$ cat src/rtl/vector_operand_streamer_pkg.sv
// Shared definitions for the vector operand streamer: element width codes,
// FSM state encoding and width lookup helpers.
package vector_operand_streamer_pkg;

    localparam logic [2:0] ONE_BYTE   = 3'd0;
    localparam logic [2:0] TWO_BYTE   = 3'd1;
    localparam logic [2:0] FOUR_BYTE  = 3'd2;
    localparam logic [2:0] EIGHT_BYTE = 3'd3;

    typedef enum logic [1:0] {
        ST_IDLE   = 2'd0,
        ST_STREAM = 2'd1,
        ST_FINISH = 2'd2
    } state_t;

    function automatic logic dtype_valid(input logic [2:0] dt);
        logic ok;
        case (dt)
            ONE_BYTE, TWO_BYTE, FOUR_BYTE, EIGHT_BYTE: ok = 1'b1;
            default:                                   ok = 1'b0;
        endcase
        return ok;
    endfunction

    // log2 of the element width in bits; max element count is VLEN >> this.
    function automatic logic [2:0] ew_log2(input logic [2:0] dt);
        logic [2:0] lg;
        case (dt)
            ONE_BYTE:   lg = 3'd3;
            TWO_BYTE:   lg = 3'd4;
            FOUR_BYTE:  lg = 3'd5;
            EIGHT_BYTE: lg = 3'd6;
            default:    lg = 3'd3;
        endcase
        return lg;
    endfunction

endpackage

$ cat src/rtl/vector_element_select.sv
// Combinational extraction of element i (width set by data_type) from a
// vector register image, zero-extended to the element output width.
module vector_element_select
    import vector_operand_streamer_pkg::*;
#(
    parameter int VLEN     = 256,
    parameter int ELEM_LEN = 64,
    parameter int IDX_LEN  = 6
) (
    input  logic [VLEN-1:0]     i_vec,
    input  logic [IDX_LEN-1:0]  i_index,
    input  logic [2:0]          i_data_type,
    output logic [ELEM_LEN-1:0] o_elem
);

    logic [31:0]         w_shamt;
    logic [ELEM_LEN-1:0] w_low;
    logic [ELEM_LEN-1:0] w_mask;

    always_comb begin
        w_shamt = 32'(i_index) << ew_log2(i_data_type);
        w_low   = ELEM_LEN'(i_vec >> w_shamt);
        // A shift by the full width yields zero, so 64-bit elements get an all-ones mask.
        w_mask  = (ELEM_LEN'(1) << (32'd1 << ew_log2(i_data_type))) - ELEM_LEN'(1);
        o_elem  = w_low & w_mask;
    end

endmodule

$ cat src/rtl/vector_operand_streamer.sv
// Snapshots two source vectors and the v0 mask at issue, then streams them
// one element per valid/ready handshake with index, mask-active and last tags.
module vector_operand_streamer
    import vector_operand_streamer_pkg::*;
#(
    parameter int DATA_LEN    = 32,
    parameter int VECTOR_SIZE = 8,
    parameter int ELEM_LEN    = 64,
    parameter int IDX_LEN     = 6,
    localparam int VLEN       = VECTOR_SIZE * DATA_LEN
) (
    input  logic                clk,
    input  logic                rst,
    input  logic                rdy_in,
    input  logic                start,
    input  logic                vm,
    input  logic [DATA_LEN-1:0] length,
    input  logic [2:0]          data_type,
    input  logic [VLEN-1:0]     v0_data,
    input  logic [VLEN-1:0]     rs1_data,
    input  logic [VLEN-1:0]     rs2_data,
    output logic                busy,
    output logic                elem_valid,
    input  logic                elem_ready,
    output logic [IDX_LEN-1:0]  elem_index,
    output logic [ELEM_LEN-1:0] elem_a,
    output logic [ELEM_LEN-1:0] elem_b,
    output logic                elem_active,
    output logic                elem_last,
    output logic                done,
    output logic                err,
    output state_t              dbg_state
);

    localparam int VW = $clog2(VLEN);

    // Handshake: an element moves on a rising edge where elem_valid, elem_ready
    // and rdy_in are all high; outputs then hold until that edge occurs.
    state_t              r_state;
    logic [VLEN-1:0]     r_v0, r_rs1, r_rs2;
    logic                r_vm;
    logic [2:0]          r_dtype;
    logic [IDX_LEN-1:0]  r_eff_len, r_index;
    logic [ELEM_LEN-1:0] r_a, r_b;
    logic                r_active, r_last, r_valid, r_busy, r_done, r_err;

    state_t              w_next_state;
    logic                w_load, w_adv, w_elem_load, w_type_ok;
    logic [DATA_LEN-1:0] w_max_len;
    logic [IDX_LEN-1:0]  w_eff_len, w_sel_idx, w_sel_len;
    logic [VLEN-1:0]     w_sel_v0, w_sel_rs1, w_sel_rs2;
    logic [2:0]          w_sel_dtype;
    logic                w_sel_vm, w_sel_active, w_sel_last;
    logic [ELEM_LEN-1:0] w_sel_a, w_sel_b;

    // Clamp at full DATA_LEN width so oversized vl values never alias after truncation.
    always_comb begin
        w_type_ok = dtype_valid(data_type);
        w_max_len = DATA_LEN'(VLEN) >> ew_log2(data_type);
        w_eff_len = (length < w_max_len) ? length[IDX_LEN-1:0] : w_max_len[IDX_LEN-1:0];
    end

    always_comb begin
        w_next_state = r_state;
        w_load       = 1'b0;
        w_adv        = 1'b0;
        case (r_state)
            ST_IDLE: begin
                if (start) begin
                    w_load       = 1'b1;
                    w_next_state = (!w_type_ok || w_eff_len == '0) ? ST_FINISH : ST_STREAM;
                end
            end
            ST_STREAM: begin
                if (elem_ready) begin
                    if (r_last) w_next_state = ST_FINISH;
                    else        w_adv        = 1'b1;
                end
            end
            ST_FINISH: w_next_state = ST_IDLE;
            default:   w_next_state = ST_IDLE;
        endcase
    end

    // The next element is selected from the live inputs on issue, else from the snapshot.
    always_comb begin
        w_sel_idx    = w_load ? '0 : r_index + IDX_LEN'(1);
        w_sel_len    = w_load ? w_eff_len : r_eff_len;
        w_sel_v0     = w_load ? v0_data   : r_v0;
        w_sel_rs1    = w_load ? rs1_data  : r_rs1;
        w_sel_rs2    = w_load ? rs2_data  : r_rs2;
        w_sel_dtype  = w_load ? data_type : r_dtype;
        w_sel_vm     = w_load ? vm        : r_vm;
        w_sel_active = w_sel_vm | w_sel_v0[VW'(w_sel_idx)];
        w_sel_last   = (w_sel_idx == w_sel_len - IDX_LEN'(1));
        w_elem_load  = w_adv | (w_load & (w_next_state == ST_STREAM));
    end

    vector_element_select #(.VLEN(VLEN), .ELEM_LEN(ELEM_LEN), .IDX_LEN(IDX_LEN)) u_sel_a (
        .i_vec(w_sel_rs1), .i_index(w_sel_idx), .i_data_type(w_sel_dtype), .o_elem(w_sel_a)
    );

    vector_element_select #(.VLEN(VLEN), .ELEM_LEN(ELEM_LEN), .IDX_LEN(IDX_LEN)) u_sel_b (
        .i_vec(w_sel_rs2), .i_index(w_sel_idx), .i_data_type(w_sel_dtype), .o_elem(w_sel_b)
    );

    always_ff @(posedge clk or posedge rst) begin
        if (rst) begin
            r_state   <= ST_IDLE;
            r_v0      <= '0;
            r_rs1     <= '0;
            r_rs2     <= '0;
            r_vm      <= 1'b0;
            r_dtype   <= '0;
            r_eff_len <= '0;
            r_index   <= '0;
            r_a       <= '0;
            r_b       <= '0;
            r_active  <= 1'b0;
            r_last    <= 1'b0;
            r_valid   <= 1'b0;
            r_busy    <= 1'b0;
            r_done    <= 1'b0;
            r_err     <= 1'b0;
        end else if (rdy_in) begin
            r_state <= w_next_state;
            r_valid <= (w_next_state == ST_STREAM);
            r_busy  <= (w_next_state != ST_IDLE);
            r_done  <= (w_next_state == ST_FINISH);
            r_err   <= w_load & ~w_type_ok;
            if (w_load) begin
                r_v0      <= v0_data;
                r_rs1     <= rs1_data;
                r_rs2     <= rs2_data;
                r_vm      <= vm;
                r_dtype   <= data_type;
                r_eff_len <= w_eff_len;
            end
            if (w_elem_load) begin
                r_index  <= w_sel_idx;
                r_a      <= w_sel_a;
                r_b      <= w_sel_b;
                r_active <= w_sel_active;
                r_last   <= w_sel_last;
            end
        end
    end

    assign busy        = r_busy;
    assign elem_valid  = r_valid;
    assign elem_index  = r_index;
    assign elem_a      = r_a;
    assign elem_b      = r_b;
    assign elem_active = r_active;
    assign elem_last   = r_last;
    assign done        = r_done;
    assign err         = r_err;
    assign dbg_state   = r_state;

endmodule

$ cat config.mk
export PLATFORM = ihp-sg13g2
export DESIGN_NAME = vector_operand_streamer
export DESIGN_NICKNAME = d
export VERILOG_FILES = /design/src/rtl/vector_operand_streamer_pkg.sv /design/src/rtl/vector_element_select.sv /design/src/rtl/vector_operand_streamer.sv
export SDC_FILE = /design/constraint.sdc
export NUM_CORES = 2
export LEC_CHECK = 0
export BUFFER_PORTS_ARGS = -buffer_cell sg13g2_buf_2
export CELL_PAD_IN_SITES_DETAIL_PLACEMENT = 0
export CELL_PAD_IN_SITES_GLOBAL_PLACEMENT = 1
export CORE_ASPECT_RATIO = 1.5
export CORE_MARGIN = 35
export CORE_UTILIZATION = 52
export DETAILED_ROUTE_END_ITERATION = 12
export PLACE_DENSITY = 0.95
export SETUP_SLACK_MARGIN = 0.2
export SLEW_MARGIN = 5
export SYNTH_ARGS = -nofsm -noshare
export SYNTH_HDL_FRONTEND = slang
export SYNTH_HIERARCHICAL = 1
export SYNTH_SLANG_ARGS = --single-unit
$ cat constraint.sdc
create_clock -name clk -period 41.1 [get_ports clk]
set_input_delay 4.11 -clock clk [delete_from_list [all_inputs] [get_ports clk]]
set_output_delay 4.11 -clock clk [all_outputs]
set_load 0.02 [all_outputs]
### Yosys cells after proc, flatten, opt, wreduce, memory -nomap -nowiden

Cells that the tools add are included.

| word-level totals | value |
|---|---|
| register bits | 728 |
| output and inout port bits | 142 |

| cells by class | value |
|---|---|
| $add $sub $neg | 3 |
| order comparisons | 2 |
| equal/unequal tests | 10 |
| shift operators | 6 |
| multiplexer cells | 23 |
| bitwise logic cells | 7 |
| reduce and logical (&&, ||, !) cells | 8 |

Operators with widths:

| kind | count |
|---|---|
| 256-bit 2-to-1 mux | 2 |
| 256-bit by 32-bit right shift with 64-bit output | 2 |
| 64-bit bitwise AND | 2 |
| 64-bit 2-to-1 mux | 1 |
| 1-bit by 32-bit left shift with 64-bit output (first input constant) | 1 |
| 64-bit by 2-bit subtractor with 64-bit output (second input constant) | 1 |
| 32-bit less-than comparator | 1 |
| 1-bit by 3-bit left shift with 32-bit output (first input constant) | 1 |
| 6-bit by 3-bit left shift with 32-bit output | 1 |
| 9-bit by 3-bit right shift with 32-bit output (first input constant) | 1 |
| 6-bit 2-to-1 mux | 3 |
| 3-bit case mux with 3 select lines | 2 |
| 3-bit by 2-bit == test with 1-bit output (second input constant) | 4 |
| 6-bit by 9-bit less-than comparator with 1-bit output (second input constant) | 1 |
| 1-bit 2-to-1 mux | 8 |
| 2-bit 2-to-1 mux | 4 |
| 6-bit by 1-bit adder with 6-bit output (second input constant) | 1 |
| 1-bit binary-select mux with 6-bit select | 1 |
| 3-bit by 1-bit == test with 1-bit output (second input constant) | 2 |
| 6-bit == test | 1 |
| 6-bit logical NOT | 1 |
| 6-bit by 1-bit subtractor with 6-bit output (second input constant) | 1 |
| 2-bit by 1-bit == test with 1-bit output (second input constant) | 2 |
| 2-bit case mux with 2 select lines | 1 |
| 12 further kinds | 14 |

### Logic depth before layout (Yosys ltp)

| depth | value |
|---|---|
| word-level depth | 14 |
| mapped depth | 24 |
| mapped depth without buffers | 13 |

### Hierarchy

Netlist, hierarchy kept.

By module, submodules not included:

| module | instances | cells an instance | area each (sq um) | sequential area each (sq um) |
|---|---|---|---|---|
| vector_operand_streamer | 1 | 2,372 | 62,476.8 | 35,565.9 |
| vector_element_select | 2 | 1,474 | 17,768.4 | 0.0 |

### Worst setup path after synthesis

OpenSTA, ideal clock, no wires.

| path | value |
|---|---|
| kind | input to register |
| start point | in start |
| end point | reg r_a[56], in the netlist elem_a[56] |
| data arrival time | 6,415 ps |
| required time | 40,982 ps |
| slack | 34,567 ps |
| cell stages on the path | 22 |
| path buffers | 13 |
| cell sequence | buf_2 -> nand2b_1 -> nor2_1 -> buf_2 -> buf_4 -> buf_8 -> buf_4 -> buf_8 -> buf_4 -> o21ai_1 -> buf_4 -> nor2_1 -> a221oi_1 -> buf_2 -> buf_8 -> buf_8 -> buf_8 -> buf_8 -> mux4_1 -> a221oi_1 -> and2_1 -> mux2_1 |

| between the ends | value |
|---|---|
| cells in the longest elaborated chain, start to end | 9 |
| elaborated cells on any way between the ends | 21 |

RTL lines:

| element | RTL line | RTL |
|---|---|---|
| start, declared | vector_operand_streamer.sv:15 | `input logic start,` |
| 1-bit 2-to-1 mux * | vector_operand_streamer.sv:69 | `if (start) begin` |
| 1-bit 2-to-1 mux * | vector_operand_streamer.sv:67 | `case (r_state)` |
| 3-bit 2-to-1 mux * | - |  |
| net w_sel_dtype[2] | vector_operand_streamer.sv:52 | `logic [2:0] w_sel_dtype;` |
| 3-bit by 2-bit == test with 1-bit output / 3-bit by 1-bit == test with 1-bit output (equally long branches) | vector_operand_streamer_pkg.sv:28 | `case (dt)` |
| 3-bit case mux with 3 select lines * | vector_operand_streamer_pkg.sv:28 |  |
| 1-bit by 3-bit left shift with 32-bit output | vector_element_select.sv:24 | `w_mask = (ELEM_LEN'(1) << (32'd1 << ew_log2(i_data_type))) - ELEM_LEN'(1);` |
| 1-bit by 32-bit left shift with 64-bit output | vector_element_select.sv:24 |  |
| 64-bit by 2-bit subtractor with 64-bit output | vector_element_select.sv:24 |  |
| 64-bit bitwise AND * | vector_element_select.sv:25 | `o_elem = w_low & w_mask;` |
| net w_sel_a[56] | vector_operand_streamer.sv:54 | `logic [ELEM_LEN-1:0] w_sel_a, w_sel_b;` |
| end signal, assigned | vector_operand_streamer.sv:141 | `r_a <= w_sel_a;` |
| end, declared | vector_operand_streamer.sv:44 | `logic [ELEM_LEN-1:0] r_a, r_b;` |

Mark *: on every way through the listed nets, which the timed path passes. The rest lies on a longest branch.
A chain may end at the register's enable or synchronous reset.

### Final worst setup path

| path | value |
|---|---|
| start point | in start |
| end point | reg r_a[14], in the netlist elem_a[14] |

The elaborated chain is that of the path after synthesis.

==> reports/metrics.yaml <==
outcome: "complete, but fails checks"
violations: "fanout limit"
die-area_um2: 255000
rows: 139
clkSinkCount: 726
firstDrtPassIters: 7
antenna_found_initial: 2
fmax_mhz: 111
nFillCells: 9420
timing.slew.headroom: 0.690
via_per_inst: 8.61
synth_seq_cells: 726
min_to: "r_dtype[0]"
htree_levels: 4
required_ps: 41330
cts_setup_buffers: 0
cts_resized: 0
drt-metal2-wl_um: 151000
ant_nets: 0
crit_type: "in2reg"
hpwl_um: 294000
ios: 951
max_stage_delay_ps: 640
drc: 0
min_path_type: "reg2reg"
cts_tree: "built"
yosys.area.top_type: "dfrbpq_1"
wl_um: 350000
metal4_length_um: 69800
ys_seq_area_frac: 0.363
wl_metal3_um: 127000
rsz0062_at_grt: "false"
hold_start: "r_dtype[0]"
finalMaxSlewViolations: 0
diodes: 0
root_buffer: "buf_16"
syn_area_per_cell_um2: 18.4
yosysTopAreaCellShare: 0.363
min_delay_path_depth: 2
clk_pin_slew_worst_paths_ps: 30
clock_skew_ps: 42.5
synthCells: 5320
synth_most_common_cell: "mux2_1"
taps: 0
clk_latency_ps: 390
crit_top_cell: "buf_1"
ys_warn_count: 5
fin_crit_sh: 0.218
end_kind: "register"
critPathLaunchType: "primary input"
worst-path-max-fanout: 8
grt_pass1_vias: 51300
rr_endpoint: "elem_a[14]"
gp_congestion: 0.778
drive_gt1_frac: 0.140
cp_top_family: "buffers and inverters"
final-setup-viol-count: 0
die_h_um: 602
gr-total-overflow: 0
worst_pin_slew_ps: 777
yosys_most_used_dff: "dfrbpq_1"
clk_path_buf_depth: 3
ys_types: 41
hold_viol: 0
reg2reg_depth: 22
cts_buffers: 108
fanout_violations: 1
start_util: 0.527
area_growth_pct: 10.1
wl_per_cell_um: 54.2
arrival_ps: 9210
netlist_area_um2: 98000
reg2reg_from: "dbg_state[0]"
fp.dieW_um: 425
grt_pass1_wl_um: 470000
path_cells: "buf_2 > nand2b_1 > nor2_1 > buf_1 > nand2_1 > o21ai_1 > nor2_1 > a221oi_1 > buf_1 > buf_1 > buf_1 > buf_1 > buf_1 > buf_1 > buf_1 > buf_1 > buf_1 > mux2_1 > a221oi_1 > a21oi_1 > o21ai_1 > o21ai_1 > mux2_1"
layout.nets: 7253
track_usage: 0.169
ff2ff_setup_slack_ps: 35630
slowest_stage: "a221oi_1"
period_minus_slack_ps: 8980
synth_fp_nets: 6129
vias: 55500
io_buffers: 758
setup_ws_ps: 32120
drtIter0Drc: 8232
place_ws_ps: 32110
critical_path_buf_inv_count: 11
drv_cap: 0
tns_ps: 0
core_um2: 186000
grt_max_degree: 17
holdBufCountCts: 0
yosys-top-cells-area: "dfrbpq_1 (36%), mux2_1 (29%), a22oi_1 (5.4%), a221oi_1 (5.3%), buf_8 (3.3%)"
ys_top_cells_by_count: "mux2_1 (1570), dfrbpq_1 (726), a22oi_1 (488)"
[layout by cell type (no fill, tap or decap), types with 187 or more instances in the layout]
cell type	count
nor2_1	276
a22oi_1	488
a21oi_1	300
buf_2	758
a221oi_1	358
mux2_1	1570
buf_1	869
o21ai_1	235
nand2_1	187
dfrbpq_1	726
[stage by stage]
step	instances	cell area, µm²	hold slack, ps	util
3_3_place_gp	6334	103000	278	0.553
3_5_place_dp	6334	103000	283	0.553
5_1_grt	6448	108000	311	0.580
6_report	6448	108000	292	0.580
2_1_floorplan	5320	98000	263	-
4_1_cts	6448	108000	292	0.580
[area by class of cell]
type,instances,area (µm²),area share
Sequential cell,726,35600,0.329
Clock inverter,1,7.26,0.0000672
Clock buffer,113,5130,0.0475
Timing Repair Buffer,1627,13200,0.122
Inverter,39,220,0.00203
Multi-Input combinational cell,3942,53900,0.499
[metal layers]
metal	part of all wire	up-vias	global-route usage
Metal2	0.43	26500	0.405
Metal3	0.36	5391	0.216
Metal5	0.0070	-	0
Metal4	0.20	505	0.0827
Metal1	-	23200	-
[worst max path at each step]
stage	startpoint	endpoint	slack, ps	cells past startpoint
3_5_place_dp	start	elem_b[50]	32110	23
2_1_floorplan	rst	busy	24610	1
5_1_grt	start	elem_a[14]	32040	23
6_report	start	elem_a[14]	32120	23
4_1_cts	start	elem_a[14]	32550	23
3_3_place_gp	start	elem_a[14]	32190	23
[logic make-up after synthesis]
logic type | synth area share
xor+xnor | 0.00207
flops | 0.363
simple gates | 0.0740
mux | 0.305
compound gates | 0.168
buf+inv | 0.0877
[worst reg2reg max path, delay by kind of cell (launching register included)]
family,cells,stage delay (ps)
simple gates,4,740
compound gates,6,1710
buf+inv,10,2230
mux,2,370
flops,1,260
[registers in the layout (all words and copies together) (netlist names)]
signal	flops
busy	1
dbg_state	2
elem_a	64
elem_active	1
elem_b	64
elem_index	6
elem_last	1
err	1
r_dtype	3
r_eff_len	6
r_rs1	256
r_rs2	256
r_v0	64
r_vm	1
Power is not shown: default switching activity piles up to over one toggle a cycle in this logic, so the estimate is an artifact.
